### src/rtl/tdm_pkg.sv
// Shared TDM definitions: framing state encoding and default channel count,
// common to this receiver and the matching transmitter.
package tdm_pkg;

  localparam int TDM_CH = 8;

  typedef enum logic {
    HUNT = 1'b0,
    LOCK = 1'b1
  } state_t;

endpackage

### src/rtl/tdm_demux8_slot_ctr.sv
// Slot counter for the TDM demux: clear, load-to-1 on frame start, and
// natural power-of-two wrap on increment.
module slot_ctr #(
  parameter int SW = 3
) (
  input  logic          clk,
  input  logic          rst_n,
  input  logic          en,
  input  logic          load1,
  input  logic          clr,
  output logic [SW-1:0] cnt
);

  always_ff @(posedge clk or negedge rst_n) begin
    if (!rst_n) begin
      cnt <= '0;
    end else if (clr) begin
      cnt <= '0;
    end else if (load1) begin
      cnt <= SW'(1);
    end else if (en) begin
      cnt <= cnt + SW'(1);
    end
  end

endmodule

### src/rtl/tdm_demux8.sv
// Serial TDM demultiplexer: collects one bit per slot into a shadow register
// and publishes a complete frame on y with a one-cycle valid pulse.
module tdm_demux8
  import tdm_pkg::*;
#(
  parameter  int CH = TDM_CH,
  localparam int SW = $clog2(CH)
) (
  input  logic          clk,
  input  logic          rst_n,
  input  logic          din,
  input  logic          en,
  input  logic          frame,
  output logic [CH-1:0] y,
  output logic          valid,
  output logic [SW-1:0] slot,
  output logic          sync_err,
  output logic          locked
);

  localparam logic [SW-1:0] LAST = SW'(CH - 1);

  state_t        state, state_nxt;
  logic          ctr_inc, ctr_load1, ctr_clr;
  logic          restart, wr, y_load;
  logic          valid_nxt, err_nxt;
  logic [CH-2:0] shadow, shadow_we;

  always_ff @(posedge clk or negedge rst_n) begin
    if (!rst_n) begin
      state    <= HUNT;
      valid    <= 1'b0;
      sync_err <= 1'b0;
    end else begin
      state    <= state_nxt;
      valid    <= valid_nxt;
      sync_err <= err_nxt;
    end
  end

  // A frame marker always restarts collection; the error pulse only flags it
  // when it lands in the middle of a frame that was being assembled.
  always_comb begin
    state_nxt = state;
    ctr_inc   = 1'b0;
    ctr_load1 = 1'b0;
    ctr_clr   = 1'b0;
    restart   = 1'b0;
    wr        = 1'b0;
    y_load    = 1'b0;
    valid_nxt = 1'b0;
    err_nxt   = 1'b0;
    if (en) begin
      if (frame) begin
        restart   = 1'b1;
        ctr_load1 = 1'b1;
        state_nxt = LOCK;
        err_nxt   = (state == LOCK) && (slot != '0);
      end else if (state == LOCK) begin
        if (slot == '0) begin
          err_nxt   = 1'b1;
          ctr_clr   = 1'b1;
          state_nxt = HUNT;
        end else begin
          ctr_inc = 1'b1;
          if (slot == LAST) begin
            y_load    = 1'b1;
            valid_nxt = 1'b1;
          end else begin
            wr = 1'b1;
          end
        end
      end
    end
  end

  // The last slot bit goes straight to y, so the shadow only holds CH-1 bits.
  always_comb begin
    shadow_we = '0;
    for (int k = 0; k < CH - 1; k++) begin
      shadow_we[k] = wr && (slot == SW'(k));
    end
  end

  always_ff @(posedge clk or negedge rst_n) begin
    if (!rst_n) begin
      shadow <= '0;
      y      <= '0;
    end else begin
      if (restart) begin
        shadow    <= '0;
        shadow[0] <= din;
      end else begin
        for (int k = 0; k < CH - 1; k++) begin
          if (shadow_we[k]) shadow[k] <= din;
        end
      end
      if (y_load) y <= {din, shadow};
    end
  end

  slot_ctr #(.SW(SW)) u_ctr (
    .clk   (clk),
    .rst_n (rst_n),
    .en    (ctr_inc),
    .load1 (ctr_load1),
    .clr   (ctr_clr),
    .cnt   (slot)
  );

  assign locked = (state == LOCK);

endmodule

### config.mk
export PLATFORM = ihp-sg13g2
export DESIGN_NAME = tdm_demux8
export DESIGN_NICKNAME = d
export VERILOG_FILES = /design/src/rtl/tdm_pkg.sv /design/src/rtl/tdm_demux8_slot_ctr.sv /design/src/rtl/tdm_demux8.sv
export SDC_FILE = /design/constraint.sdc
export NUM_CORES = 1
export LEC_CHECK = 0
export BUFFER_PORTS_ARGS = -buffer_cell sg13g2_buf_2
export CORE_MARGIN = 20
export CORE_UTILIZATION = 41
export CTS_BUF_LIST = sg13g2_buf_2 sg13g2_buf_4 sg13g2_buf_8
export DETAILED_ROUTE_END_ITERATION = 10
export GPL_TIMING_DRIVEN = 0
export PLACE_DENSITY = 0.75
export REMOVE_ABC_BUFFERS = 1
export SYNTH_ARGS = -nofsm -noshare
export SYNTH_HDL_FRONTEND = slang
export SYNTH_SLANG_ARGS = --single-unit
### constraint.sdc
create_clock -name clk -period 1.3 [get_ports clk]
set_input_delay 0.065 -clock clk [delete_from_list [all_inputs] [get_ports clk]]
set_output_delay 0.065 -clock clk [all_outputs]
set_load 0.005 [all_outputs]
### ihp-sg13g2_excerpts/config.mk
# From ihp-sg13g2/config.mk (excerpt)
# A value set with ?= is a default, which the design's own settings replace.
export DONT_USE_CELLS += \
sg13g2_lgcp_1 \
sg13g2_sighold \
sg13g2_slgcp_1 \
sg13g2_dfrbp_2
export MIN_ROUTING_LAYER    ?= Metal2
export MAX_ROUTING_LAYER    ?= Metal5
### ihp-sg13g2_excerpts/tech.lef
# From ihp-sg13g2/lef/sg13g2_tech.lef (excerpt)
LAYER Metal2
  TYPE ROUTING ;
  DIRECTION VERTICAL ;
  PITCH 0.48 ;
  WIDTH 0.20 ;
END Metal2
LAYER Metal3
  TYPE ROUTING ;
  DIRECTION HORIZONTAL ;
  PITCH 0.42 ;
  WIDTH 0.20 ;
END Metal3
LAYER Metal4
  TYPE ROUTING ;
  DIRECTION VERTICAL ;
  PITCH 0.48 ;
  WIDTH 0.20 ;
END Metal4
LAYER Metal5
  TYPE ROUTING ;
  DIRECTION HORIZONTAL ;
  PITCH 0.42 ;
  WIDTH 0.20 ;
END Metal5
# From ihp-sg13g2/lef/sg13g2_stdcell.lef (excerpt)
SITE CoreSite
  CLASS CORE ;
  SIZE 0.48 BY 3.78 ;
END CoreSite
### ihp-sg13g2_excerpts/setRC.tcl
# From ihp-sg13g2/setRC.tcl (excerpt)
# kohm/um and pF/um, for estimates until the routed wires are extracted.
set_layer_rc -layer Metal2 -resistance 2.53519E-03 -capacitance 1.69121E-04
set_layer_rc -layer Metal3 -resistance 1.54329E-03 -capacitance 1.82832E-04
set_layer_rc -layer Metal4 -resistance 6.31424E-04 -capacitance 1.66454E-04
set_layer_rc -layer Metal5 -resistance 6.84051E-04 -capacitance 8.57431E-05
set_wire_rc -signal -resistance 2.07259E-03 -capacitance 1.73072E-04
set_wire_rc -clock -resistance 2.48603E-03 -capacitance 1.44812E-04
### ihp-sg13g2_excerpts/cells.lib
/* Excerpt of the cell library that the flow read, with its values unchanged. It holds, for a
   selection of cell families, the type with the most instances after synthesis of run 1. Some cells
   of the worst setup path after layout of run 1 are included. Delay tables are given for some arcs
   of that path, cut to the rows and columns near its slews and loads. Where several tables fit an
   arc's edges, the slowest sets its delay; tables that set no delay on this path are left out. The
   other tables are samples, cut to their first index points. Other cells, attributes and tables are
   omitted. */
/* ihp-sg13g2/lib/sg13g2_stdcell_typ_1p20V_25C.lib */
library (sg13g2_stdcell_typ_1p20V_25C) {
  delay_model : table_lookup;
  capacitive_load_unit (1,pf);
  leakage_power_unit : "1pW";
  time_unit : "1ns";
  voltage_unit : "1V";
  input_threshold_pct_fall : 50;
  input_threshold_pct_rise : 50;
  nom_temperature : 25;
  nom_voltage : 1.2;
  output_threshold_pct_fall : 50;
  output_threshold_pct_rise : 50;
  slew_lower_threshold_pct_fall : 20;
  slew_lower_threshold_pct_rise : 20;
  slew_upper_threshold_pct_fall : 80;
  slew_upper_threshold_pct_rise : 80;
  operating_conditions (sg13g2_stdcell_typ_1p20V_25C) {
    process : 1;
    temperature : 25;
    voltage : 1.2;
  }
  lu_table_template (TIMING_DELAY_7x7ds1) {
    variable_1 : input_net_transition;
    variable_2 : total_output_net_capacitance;
  }
  power_lut_template (passive_POWER_7x1ds1) {
    variable_1 : input_transition_time;
  }
  cell (sg13g2_buf_1) {
    area : 7.2576;
    pin (X) {
      direction : "output";
      function : "A";
      timing () {
        related_pin : "A";
        timing_sense : positive_unate;
        timing_type : combinational;
        cell_rise (TIMING_DELAY_7x7ds1) {
          index_1 ("0.0186, 0.0966, 0.174");
          index_2 ("0.039, 0.0648");
          values ( \
            "0.158891, 0.230819", \
            "0.192875, 0.26469", \
            "0.214343, 0.286279" \
          );
        }
      }
    }
    pin (A) {
      direction : "input";
      capacitance : 0.00226339;
    }
  }
  cell (sg13g2_dfrbpq_1) {
    area : 48.9888;
    cell_leakage_power : 510.516;
    pin (Q) {
      direction : "output";
      function : "IQ";
      timing () {
        related_pin : "CLK";
        timing_sense : non_unate;
        timing_type : rising_edge;
        cell_rise (TIMING_DELAY_7x7ds1) {
          index_1 ("0.0186, 0.0966");
          index_2 ("0.001, 0.0234, 0.039, 0.0648");
          values ( \
            "0.156312, 0.221556, 0.264872, 0.336742", \
            "0.193883, 0.259702, 0.303134, 0.374646" \
          );
        }
      }
    }
    pin (CLK) {
      direction : "input";
      capacitance : 0.00276968;
      internal_power () {
        rise_power (passive_POWER_7x1ds1) {
          index_1 ("0.0186, 0.0966");
          values ( \
            "0.0110468, 0.0106605" \
          );
        }
      }
    }
    pin (D) {
      direction : "input";
      capacitance : 0.00141962;
    }
    pin (RESET_B) {
      direction : "input";
      capacitance : 0.00508666;
    }
    ff (IQ,IQN) {
      clear : "RESET_B'";
      clocked_on : "CLK";
      next_state : "D";
    }
  }
  cell (sg13g2_mux2_1) {
    area : 18.144;
    cell_leakage_power : 246.339;
    pin (X) {
      direction : "output";
      function : "(!S*A0)+(S*A1)";
      timing () {
        related_pin : "S";
        timing_sense : negative_unate;
        timing_type : combinational;
        when : "(A0 * !A1)";
        cell_fall (TIMING_DELAY_7x7ds1) {
          index_1 ("0.0966, 0.174, 0.3294");
          index_2 ("0.001, 0.0234, 0.039");
          values ( \
            "0.171992, 0.237997, 0.274246", \
            "0.193266, 0.259153, 0.295551", \
            "0.223782, 0.289763, 0.326061" \
          );
        }
      }
    }
    pin (A0) {
      direction : "input";
      capacitance : 0.00278055;
    }
    pin (A1) {
      direction : "input";
      capacitance : 0.00288461;
    }
    pin (S) {
      direction : "input";
      capacitance : 0.00505031;
    }
  }
  cell (sg13g2_nand2_1) {
    area : 7.2576;
    cell_leakage_power : 81.2456;
    pin (Y) {
      direction : "output";
      function : "!(A*B)";
    }
    pin (A) {
      direction : "input";
      capacitance : 0.00288593;
    }
    pin (B) {
      direction : "input";
      capacitance : 0.00297812;
    }
  }
  cell (sg13g2_nand3b_1) {
    area : 12.7008;
    pin (Y) {
      direction : "output";
      function : "!(!A_N*B*C)";
      timing () {
        related_pin : "B";
        timing_sense : negative_unate;
        timing_type : combinational;
        cell_fall (TIMING_DELAY_7x7ds1) {
          index_1 ("0.0186, 0.0966, 0.174, 0.3294");
          index_2 ("0.001, 0.0234");
          values ( \
            "0.0562315, 0.19242", \
            "0.0810279, 0.225939", \
            "0.0980159, 0.25704", \
            "0.121287, 0.31072" \
          );
        }
      }
    }
    pin (A_N) {
      direction : "input";
      capacitance : 0.00222256;
    }
    pin (B) {
      direction : "input";
      capacitance : 0.00297309;
    }
    pin (C) {
      direction : "input";
      capacitance : 0.00298984;
    }
  }
  cell (sg13g2_nor3_1) {
    area : 9.072;
    cell_leakage_power : 95.0841;
    pin (Y) {
      direction : "output";
      function : "!(A+B+C)";
    }
    pin (A) {
      direction : "input";
      capacitance : 0.00301098;
    }
    pin (B) {
      direction : "input";
      capacitance : 0.00302226;
    }
    pin (C) {
      direction : "input";
      capacitance : 0.00289876;
    }
  }
  cell (sg13g2_nor3_2) {
    area : 16.3296;
    pin (Y) {
      direction : "output";
      function : "!(A+B+C)";
      timing () {
        related_pin : "B";
        timing_sense : negative_unate;
        timing_type : combinational;
        cell_rise (TIMING_DELAY_7x7ds1) {
          index_1 ("0.0966, 0.174");
          index_2 ("0.001, 0.0468, 0.078");
          values ( \
            "0.0892436, 0.298488, 0.43628", \
            "0.103805, 0.324675, 0.46273" \
          );
        }
      }
    }
    pin (A) {
      direction : "input";
      capacitance : 0.00575969;
    }
    pin (B) {
      direction : "input";
      capacitance : 0.0057518;
    }
    pin (C) {
      direction : "input";
      capacitance : 0.00557185;
    }
  }
  cell (sg13g2_o21ai_1) {
    area : 9.072;
    cell_leakage_power : 126.64;
    pin (Y) {
      direction : "output";
      function : "!((A1+A2)*B1)";
    }
    pin (A1) {
      direction : "input";
      capacitance : 0.00337155;
    }
    pin (A2) {
      direction : "input";
      capacitance : 0.0033406;
    }
    pin (B1) {
      direction : "input";
      capacitance : 0.00320963;
    }
  }
}
## After elaboration in Yosys (flattened, before gate mapping)

Cells that the tools add are included.

| operators by class | value |
|---|---|
| add/subtract/negate cells | 1 |
| equality and inequality tests | 7 |
| muxes and demuxes | 34 |
| reductions and logical operators | 18 |

Operators by type and width:

| cell | count |
|---|---|
| 1-bit two-way mux | 30 |
| 2-bit nonzero test | 7 |
| 3-bit == test (second input constant) | 4 |
| 3-bit two-way mux | 3 |
| 1-bit logical AND | 8 |
| 7-bit two-way mux | 1 |
| 3-bit by 2-bit == test with 1-bit output (second input constant) | 2 |
| 3-bit nonzero test | 2 |
| 3-bit by 1-bit adder with 3-bit output (second input constant) | 1 |
| 3-bit by 1-bit == test with 1-bit output (second input constant) | 1 |
| 3-bit logical NOT | 1 |

| word-level totals | value |
|---|---|
| bits in registers | 21 |
| input port bits | 5 |
| output and inout bits | 14 |
| word-level logic and storage cells | 72 |

## Logic depth before layout (Yosys ltp)

Gate-level depths: netlist of run 1.

| depth | value |
|---|---|
| depth in word-level cells | 9 |
| mapped depth | 5 |

## Modules after synthesis

A second synthesis of run 1 with hierarchy kept.

| unflattened totals | value |
|---|---|
| cells, all modules | 81 |
| area total of the unflattened synthesis | 1741.8 um^2 |

Modules (own cells, without submodules):

| module | instances | cells each | area an instance (um^2) | seq. area each (um^2) |
|---|---|---|---|---|
| tdm_demux8 | 1 | 69 | 1493.3 | 881.8 |
| slot_ctr | 1 | 12 | 248.6 | 147.0 |

## Worst setup path before layout of run 1

No wires, ideal clock.

| timing | value |
|---|---|
| path kind | reg2reg |
| start point | register state, in the netlist locked |
| end point | register y[3] |
| setup time | 0.122 ns |
| arrival | 0.843 ns |
| data required time | 1.178 ns |
| slack | 0.336 ns |
| stages on the path, launching flop included | 5 |
| path buffers | 1 |
| clock period less this slack | 0.964 ns |
| cells stage by stage | dfrbpq_1 > nand3b_1 > nor3_2 > buf_8 > mux2_1 |

| on the way | value |
|---|---|
| cells in the longest elaborated chain, start to end | 3 |

Ends and longest elaborated chain:

| what | line | RTL |
|---|---|---|
| start: declaration | tdm_demux8.sv:23 | `state_t state, state_nxt;` |
| start signal: assignment | tdm_demux8.sv:35 | `state <= state_nxt;` |
| 1-bit two-way mux (3 in series) | - |  |
| via valid_nxt | tdm_demux8.sv:26 | `logic valid_nxt, err_nxt;` |
| end signal: assignment | tdm_demux8.sv:98 | `if (y_load) y <= {din, shadow};` |
| end: declaration | tdm_demux8.sv:14 | `output logic [CH-1:0] y,` |

The timed path passes the listed nets, and every way through them passes these cells.
A chain may end at the register's enable or synchronous reset.

## Worst setup path in the final report of run 1

| timing | value |
|---|---|
| start point | register state, in the netlist locked |
| end point | register y[7] |

| on the way | value |
|---|---|
| cells in the longest elaborated chain, start to end | 3 |

Ends and longest elaborated chain:

| what | line | RTL |
|---|---|---|
| 1-bit two-way mux | tdm_demux8.sv:59 | `end else if (state == LOCK) begin` |
| 1-bit two-way mux | tdm_demux8.sv:54 | `if (frame) begin` |
| 1-bit two-way mux | tdm_demux8.sv:53 | `if (en) begin` |

No other way between the ends.

## Use of the excerpt's cells after synthesis of run 1

Cells by type:

| cell type | count | total area (um^2) |
|---|---|---|
| dfrbpq_1 | 21 | 1028.8 |
| mux2_1 | 14 | 254.0 |
| nand2_1 | 8 | 58.1 |
| o21ai_1 | 7 | 63.5 |
| nor3_1 | 5 | 45.4 |
| nand3b_1 | 2 | 25.4 |
| nor3_2 | 1 | 16.3 |
| buf_1 | 1 | 7.3 |
| other types (11) | 27 | 272.2 |
| all cells | 86 | 1770.9 |

## Worst setup path after layout of run 1, arc by arc

Extracted parasitics: loads include the wires, and delays are computed at the effective capacitance, not at the whole load.

| launch | value |
|---|---|
| path kind | reg2reg |
| launch clock arrival | 0.2002 ns |

Arc by arc:

| cell type | arc | edge in and out | input wire delay (ns) | input transition (ns) | fanout | load (pF) | cell delay (ns) |
|---|---|---|---|---|---|---|---|
| dfrbpq_1 | CLK -> Q | rise -> rise | 0.0000 | 0.0678 | 8 | 0.0328 | 0.2715 |
| nand3b_1 | B -> Y | rise -> fall | 0.0003 | 0.1385 | 3 | 0.0134 | 0.1747 |
| nor3_2 | B -> Y | fall -> rise | 0.0001 | 0.1417 | 2 | 0.0121 | 0.1500 |
| buf_1 | A -> X | rise -> rise | 0.0001 | 0.1179 | 8 | 0.0525 | 0.2358 |
| mux2_1 | S -> X | rise -> fall | 0.0010 | 0.2184 | 1 | 0.0044 | 0.2120 |

| at the end point | value |
|---|---|
| arrival | 1.2458 ns |
| data required time | 1.3826 ns |
| slack | 0.1368 ns |

==> results.yml, run 1 <==
status:
  status: "complete, no violations"
place:
  place_area_mm2: 0.00194
  hpwlAfterDp_um: 2320
  dp.cells: 109
  gp_congestion: 0.514
  numPortBuffers: 18
  post-place-ws_ns: -0.00314
clock_tree:
  clkSlewWorstSetupHoldPaths_ns: 0.07
  root_buffer: "buf_2"
  cts_tree: "done"
  cts_buffers: 5
  clockBufferDepth: 2
  htreeDepth: 2
  clk_latency_ns: 0.20
  cts.sinks: 21
global_routing:
  antenna_found_initial: 0
  grt_pass1_vias: 738
  grt_pass1_wl_um: 4640
  grt_max_degree: 9
  grt-ovfl-total: 0
  grt_use_total_pct: 3.90
sta:
  slew_headroom_pct: 90.7
  setup_tns_ns: 0
  fin_crit_ns: 1.16
  fmax_mhz: 860
  whs_ns: 0.0865
  setup_violations: 0
  drv_fanout: 0
  rsz0062_at_grt: "false"
  drv_slew: 0
  clock_skew_ns: 0.00778
  setup_ws_ns: 0.137
  worst_pin_slew_ns: 0.234
  hold_viol: 0
  period_share_pct: 89.5
yosys:
  synth.area.top_cells: "dfrbpq_1 58%, mux2_1 14%, o21ai_1 3.6%"
  synth-seq-area-share_pct: 58.1
  yosys_warnings: 1
  synth_ff_type: "dfrbpq_1"
  yosysTopAreaCellShare_pct: 58.1
  netlist.top_cell.by_area: "dfrbpq_1"
  syn-instance-count: 86
  synth-seq-cells: 21
  synth_cell_types: 19
  syn_area_mm2: 0.00177
  syn_area_per_cell_um2: 20.6
critical_path:
  crit_path_cell_trace: "nand3b_1 > nor3_2 > buf_1 > mux2_1"
  r2r_slack_ns: 0.14
  required_ns: 1.38
  cp.arrival_ns: 1.25
  critPathSlowestCell: "dfrbpq_1"
  cp-start-kind: "flop"
  crit_fanout: 8
  cp-end-kind: "flop"
  critPathKind: "reg -> reg"
  critPathMaxStageDelay_ns: 0.27
  reg2reg_depth: 4
die:
  die_x_um: 106
  tapCellCount: 0
  start_util_pct: 44.9
  die_h_um: 106
  rows: 16
  dieArea_mm2: 0.0112
  core_area_mm2: 0.00395
  io_pins: 19
cells_and_area:
  final_common_cell: "buf_2"
  design_area_mm2: 0.00203
  regArea_mm2: 0.00103
  num_antenna_cells: 0
  final_cell_mix: "23 x buf_2, 21 x dfrbpq_1, 14 x mux2_1"
  final_cell_count_no_fill: 120
  drive_gt1_share_pct: 20.0
  multi_input_area_um2: 671
  area_delta_synth_final_pct: 14.7
  nNetsFinal: 124
  fill_cells: 243
drt:
  firstDrtPassIters: 4
  drt-wirelength-per-cell_um: 25.1
  drt_iter0_markers: 46
  ant_nets: 0
  wl_um: 3010
  vias: 696
  drc: 0
  routed_via_density: 5.80
flow_run:
  cap_violations: 0
worst_hold_path:
  whs_path_depth: 3
  hp-class: "in -> reg"
pwr:
  p_leak_nw: 126
  powerDensity_mw_per_mm2: 850
  ir_worst_vdd_mv: 3.16
## worst paths after layout
path,from,to
worst max-delay path,locked,y[7]
worst min register to register,shadow[2],y[2]
worst max register to register,locked,y[7]
worst min-delay path,en,sync_err
max in group asynchronous,rst_n,u_ctr.cnt[0]
min in group asynchronous,rst_n,y[0]
## state kept, by name, summed over array words and instances (netlist names)
signal,flops
y,8
locked,1
shadow,7
u_ctr.cnt,3
sync_err,1
valid,1
## critical path, delay by kind of cell, from the launching register on
family | cells | cell delay (ns)
and+or+nand+nor | 2 | 0.32
DFF | 1 | 0.27
buffers and inverters | 1 | 0.24
muxes | 1 | 0.21
## repair_timing
action / CTS / global route
endpoints found under the hold margin: 0 / 1
hold buffers: 0 / 1
setup endpoints to repair: 0 / 7
resized for setup: 0 / 0
setup buffers: 0 / 2
## report_power, final
part	internal, mW	total (mW)	switching, mW
Clock	0.0837	0.224	0.140
Sequential	1.06	1.13	0.0645
Combinational	0.189	0.375	0.186
Total	1.34	1.73	0.391
## cell usage after synthesis, types with 2 or more instances
| cell | count |
|---|---|
| nor3_1 | 5 |
| or2_1 | 2 |
| and2_1 | 4 |
| nand3_1 | 3 |
| nor2b_1 | 3 |
| nand2_1 | 8 |
| or3_1 | 2 |
| nor2_1 | 2 |
| o21ai_1 | 7 |
| mux2_1 | 14 |
| buf_8 | 2 |
| nand3b_1 | 2 |
| a21oi_1 | 2 |
| nand2b_1 | 3 |
| inv_1 | 3 |
| dfrbpq_1 | 21 |
## logic make-up after synthesis
group                  share of synthesized area (%)
AND/OR/NAND/NOR                                 18.1
flip-flops                                      58.1
buffers and inverters                           4.00
XOR/XNOR                                       0.820
multiplexers                                    14.3
AO/OA/AOI/OAI                                   4.61
## cell type report
cell class	instances	area share (%)
clock inverter	3	0.804
clock buffer	5	2.23
multi-input combinational	59	33.1
sequential	21	50.7
inverter	3	0.804
timing repair buffer	29	12.4
## metal layers
metal | routed length [um] | up-vias | share of wire [%] | global-route usage (%)
Metal5 | 0 | - | 0 | 0
Metal4 | 28 | 0 | 0.93 | 0
Metal1 | - | 374 | - | -
Metal2 | 1620 | 314 | 54 | 9.84
Metal3 | 1360 | 8 | 45 | 6.21
## metrics by stage
stage          total power [mW]  utilization [%]
3_5_place_dp               1.52             49.1
4_1_cts                    1.73             50.6
5_1_grt                    1.81             51.4
2_1_floorplan              1.35                -
3_3_place_gp               1.47             47.6
6_report                   1.73             51.4
Note: power is estimated with default switching activity, not from simulation.
==> run 2: changes to the inputs <==
--- a/config.mk
+++ b/config.mk
@@ -6,12 +6,14 @@
 export NUM_CORES = 1
 export LEC_CHECK = 0
 export BUFFER_PORTS_ARGS = -buffer_cell sg13g2_buf_2
+export CELL_PAD_IN_SITES_DETAIL_PLACEMENT = 0
+export CELL_PAD_IN_SITES_GLOBAL_PLACEMENT = 1
 export CORE_MARGIN = 20
 export CORE_UTILIZATION = 41
 export CTS_BUF_LIST = sg13g2_buf_2 sg13g2_buf_4 sg13g2_buf_8
 export DETAILED_ROUTE_END_ITERATION = 10
 export GPL_TIMING_DRIVEN = 0
-export PLACE_DENSITY = 0.75
+export PLACE_DENSITY = 0.86
 export REMOVE_ABC_BUFFERS = 1
 export SYNTH_ARGS = -nofsm -noshare
 export SYNTH_HDL_FRONTEND = slang
==> constraint.sdc (replaced) <==
create_clock -name clk -period 1.2 [get_ports clk]
set_input_delay 0.06 -clock clk [delete_from_list [all_inputs] [get_ports clk]]
set_output_delay 0.06 -clock clk [all_outputs]
set_load 0.005 [all_outputs]
==> results.yml, run 2 (synthesized netlist as in run 1, its figures left out) <==
critical_path:
  required_ns: 1.28
  cp-end-kind: "flop"
  cp-start-kind: "flop"
  cp.arrival_ns: 1.15
  critPathKind: "reg -> reg"
  crit_fanout: 8
pwr:
  powerDensity_mw_per_mm2: 920
  p_leak_nw: 128
  p_sw_uw: 417
  ir_worst_vdd_mv: 7.51
  p_int_mw: 1.45
  seq_power_share_pct: 65.5
  clkPwrFrac_pct: 12.8
  combPwrFrac_pct: 21.7
  p_sw_share_pct: 22.4
place:
  post-place-ws_ns: -0.117
  place_area_mm2: 0.00194
  gp_congestion: 0.497
  hpwlAfterDp_um: 2300
  dp.cells: 109
  numPortBuffers: 18
cells_and_area:
  largest_register: "y"
  area_delta_synth_final_pct: 14.3
  final_common_cell: "buf_2"
  design_area_mm2: 0.00202
  largestRegisters: "y (8), shadow (7), u_ctr.cnt (3)"
  nNetsFinal: 123
  drive_gt1_share_pct: 21.0
  final_cell_mix: "24 x buf_2, 21 x dfrbpq_1, 14 x mux2_1"
  largest_reg_flops: 8
  num_antenna_cells: 0
  final_cell_count_no_fill: 119
sta:
  worst_pin_slew_ns: 0.239
  setup_ws_ns: 0.129
  slew_headroom_pct: 90.5
  clock_skew_ns: 0.00623
  drv_fanout: 0
  period_share_pct: 89.2
  whs_ns: 0.0885
  setup_violations: 0
  hold_viol: 0
  rsz0062_at_grt: "false"
  fmax_mhz: 934
  drv_slew: 0
  fin_crit_ns: 1.07
clock_tree:
  cts_buffers: 5
  htreeDepth: 2
  clockBufferDepth: 2
  root_buffer: "buf_2"
  cts.sinks: 21
  cts_tree: "done"
  clkSlewWorstSetupHoldPaths_ns: 0.07
  clk_latency_ns: 0.19
die:
  die_x_um: 106
  io_pins: 19
  dieArea_mm2: 0.0112
  core_area_mm2: 0.00395
  tapCellCount: 0
  die_h_um: 106
  start_util_pct: 44.9
  rows: 16
global_routing:
  grt-ovfl-total: 0
  antenna_found_initial: 0
  grt_pass1_vias: 760
  grt_max_degree: 9
  grt_pass1_wl_um: 5160
  grt_use_total_pct: 4.35
drt:
  firstDrtPassIters: 4
  ant_nets: 0
  routed_via_density: 5.95
  metal4_length_um: 46
  drt-wirelength-per-cell_um: 25.6
  vias: 708
  wl_um: 3050
  drt_iter0_markers: 75
  dr_wl_metal3_um: 1450
  drc: 0
  metal2_length_um: 1550
status:
  status: "complete, no violations"
worst_hold_path:
  hp-class: "in -> reg"
flow_run:
  cap_violations: 0
==> run 2: changes by cell type in the layout (fill, tap and decap cells not counted) <==
cell   delta
buf_1     -2
buf_2     +1
==> run 2: metal layers <==
layer   global-route usage, %  part of all wire, %  vias to the layer above
Metal5                      0                    0                        -
Metal4                      0                  1.5                        0
Metal3                   6.94                   48                       10
Metal2                   11.0                   51                      320
Metal1                      -                    -                      378
==> run 2: path summary, 6_finish.rpt <==
| kind | start | end | slack (ns) | depth (start not counted) |
|---|---|---|---|---|
| setup / recovery | locked | y[4] | 0.13 | 4 |
| hold / removal | en | sync_err | 0.09 | 3 |
| setup reg to reg | locked | y[4] | 0.13 | 4 |
| hold reg to reg | shadow[0] | shadow[0] | 0.32 | 1 |
| max in group asynchronous | rst_n | shadow[0] | 0.65 | 3 |
| min in group asynchronous | rst_n | y[3] | 0.24 | 2 |
==> run 2: final cells by class <==
class / count / area (um^2)
multi-input cells: 59 / 671
flip-flops and latches: 21 / 1030
clock inverters: 3 / 16.3
inverters: 3 / 16.3
repair buffers: 28 / 247
fillers: 235 / 1920
clock buffers: 5 / 45.4
==> run 2: timing repair <==
item                                   4_1_cts  5_1_grt
hold buffers                                 0        1
endpoints found under the hold margin        0        1
setup buffers                                1        0
setup endpoints to repair                    7        7
gates resized for setup                      0        1
pin swaps                                    1        0
==> run 2: stage by stage <==
| stage | util, % | setup TNS [ns] | power, mW |
|---|---|---|---|
| after floorplan | - | 0 | 1.46 |
| after global placement | 47.6 | -0.395 | 1.60 |
| after detailed placement | 49.1 | -0.729 | 1.64 |
| after CTS | 50.8 | 0 | 1.87 |
| after global routing | 51.3 | 0 | 1.97 |
| final | 51.3 | 0 | 1.86 |
==> run 2: worst max-delay path, stage by stage (launching register included) <==
cell      delay (ns)
dfrbpq_1        0.27
nand3b_1        0.16
nor3_2          0.15
buf_2           0.18
mux2_1          0.19
==> run 2: power by group through the flow <==
stage / clock network, mW / logic, mW / registers [mW]
3_3_place_gp: 0 / 0.326 / 1.27
5_1_grt: 0.272 / 0.459 / 1.24
2_1_floorplan: 0 / 0.210 / 1.25
3_5_place_dp: 0 / 0.401 / 1.24
6_report: 0.238 / 0.405 / 1.22
4_1_cts: 0.241 / 0.408 / 1.22
==> run 3: changes to the inputs <==
--- a/config.mk
+++ b/config.mk
@@ -14,7 +14,9 @@
 export DETAILED_ROUTE_END_ITERATION = 10
 export GPL_TIMING_DRIVEN = 0
 export PLACE_DENSITY = 0.86
+export RECOVER_POWER = 100
 export REMOVE_ABC_BUFFERS = 1
+export SLEW_MARGIN = 20
 export SYNTH_ARGS = -nofsm -noshare
 export SYNTH_HDL_FRONTEND = slang
 export SYNTH_SLANG_ARGS = --single-unit
==> results.yml, run 3 (synthesized netlist as in run 1, its figures left out) <==
critical_path:
  crit_fanout: 8
  reg2reg_from: "locked"
  timing.rr.end: "y[4]"
  cp-end-kind: "flop"
  r2r_slack_ns: 0.13
  required_ns: 1.28
  reg2reg_depth: 4
  crit_start: "locked"
  cp.arrival_ns: 1.15
  cp-start-kind: "flop"
  critPathKind: "reg -> reg"
drt:
  routed_via_density: 5.90
  vias: 702
  dr_wl_metal3_um: 1440
  metal2_length_um: 1520
  metal4_length_um: 64
  wl_um: 3030
  ant_nets: 0
  drc: 0
  drt_iter0_markers: 82
  drt-wirelength-per-cell_um: 25.5
  firstDrtPassIters: 4
clock_tree:
  htreeDepth: 2
  cts_tree: "done"
  cts.sinks: 21
  clkSlewWorstSetupHoldPaths_ns: 0.07
  root_buffer: "buf_2"
  clk_latency_ns: 0.19
  cts_buffers: 5
  clockBufferDepth: 2
pwr:
  p_int_mw: 1.43
  powerDensity_mw_per_mm2: 922
  combPwrFrac_pct: 20.8
  power_mw: 1.84
  p_sw_uw: 415
  clkPwrFrac_pct: 12.9
  seq_power_share_pct: 66.3
  p_leak_nw: 128
  ir_worst_vdd_mv: 7.51
  p_sw_share_pct: 22.6
sta:
  setup_tns_ns: 0
  setup_violations: 0
  drv_fanout: 0
  clock_skew_ns: 0.00625
  drv_slew: 0
  fmax_mhz: 934
  hold_viol: 0
  slew_headroom_pct: 90.4
  worst_pin_slew_ns: 0.239
  rsz0062_at_grt: "false"
  period_share_pct: 89.2
  fin_crit_ns: 1.07
cells_and_area:
  drive_gt1_share_pct: 8.40
  nNetsFinal: 123
  largest_register: "y"
  largestRegisters: "y (8), shadow (7), u_ctr.cnt (3)"
  num_antenna_cells: 0
  area_delta_synth_final_pct: 12.8
  fill_cells: 242
  largest_reg_flops: 8
  final_common_cell: "buf_1"
  final_cell_mix: "23 x buf_1, 21 x dfrbpq_1, 14 x mux2_1"
global_routing:
  grt_use_total_pct: 4.35
  grt_max_degree: 9
  grt_pass1_vias: 760
  grt-ovfl-total: 0
  antenna_found_initial: 0
  grt_pass1_wl_um: 5160
flow_run:
  cap_violations: 0
status:
  status: "complete, no violations"
worst_hold_path:
  hp-class: "in -> reg"
  worst_hold_startpoint: "en"
  whs_endpoint: "sync_err"
  whs_path_depth: 3
die:
  dieArea_mm2: 0.0112
  rows: 16
  core_area_mm2: 0.00395
  io_pins: 19
  start_util_pct: 44.9
  tapCellCount: 0
  die_h_um: 106
  die_x_um: 106
place:
  numPortBuffers: 18
  hpwlAfterDp_um: 2300
  gp_congestion: 0.497
## run 3: power by group through the flow
stage                     Combinational [mW]  Sequential (mW)  Clock [mW]
after global routing                   0.441             1.23       0.272
after detailed placement               0.401             1.24           0
after global placement                 0.326             1.27           0
after floorplan                        0.210             1.25           0
final                                  0.383             1.22       0.238
after CTS                              0.408             1.22       0.241
## run 3: routing by layer
metal   vias up  part of all wire (%)  GRT usage [%]
Metal1      377                     -              -
Metal2      310                    50           11.0
Metal3       15                    48           6.94
Metal4        0                   2.1              0
Metal5        -                     0              0
## run 3: worst max path at each step
stage / end / slack, ns / cells past startpoint
after global routing: y[7] / 0.04 / 4
after floorplan: y[3] / 0.11 / 3
final: y[4] / 0.13 / 4
after CTS: y[4] / 0.05 / 4
after detailed placement: y[4] / -0.12 / 6
after global placement: y[3] / -0.05 / 3
## run 3: cell type report
cell class | instances | area (um^2) | share of cell area [%]
clock buffers | 5 | 45.4 | 2.27
clock inverters | 3 | 16.3 | 0.817
inverters | 3 | 16.3 | 0.817
multi-input cells | 59 | 671 | 33.6
flip-flops and latches | 21 | 1030 | 51.5
repair buffers | 28 | 220 | 11.0
## run 3: through the flow
| stage | util (%) | hold WS [ns] | setup slack [ns] | area (um^2) | cells |
|---|---|---|---|---|---|
| floorplan | - | 0.141 | 0.113 | 1720 | 83 |
| global placement | 47.6 | 0.275 | -0.0497 | 1880 | 101 |
| detailed placement | 49.1 | 0.216 | -0.117 | 1940 | 109 |
| CTS | 50.8 | 0.00775 | 0.0473 | 2010 | 118 |
| global route | 50.6 | 0.0802 | 0.0355 | 2000 | 119 |
| finish | 50.6 | 0.0885 | 0.130 | 2000 | 119 |
## run 3: repair_timing
item	in CTS	in global routing
hold endpoints to repair	0	1
hold buffers	0	1
pin swaps	1	0
setup endpoints to repair	7	7
setup buffers	1	0
gates resized for setup	0	1
## run 3: critical path, stage by stage, from the launching register on
cell	delay [ns]
dfrbpq_1	0.27
nand3b_1	0.16
nor3_2	0.15
buf_2	0.18
mux2_1	0.19
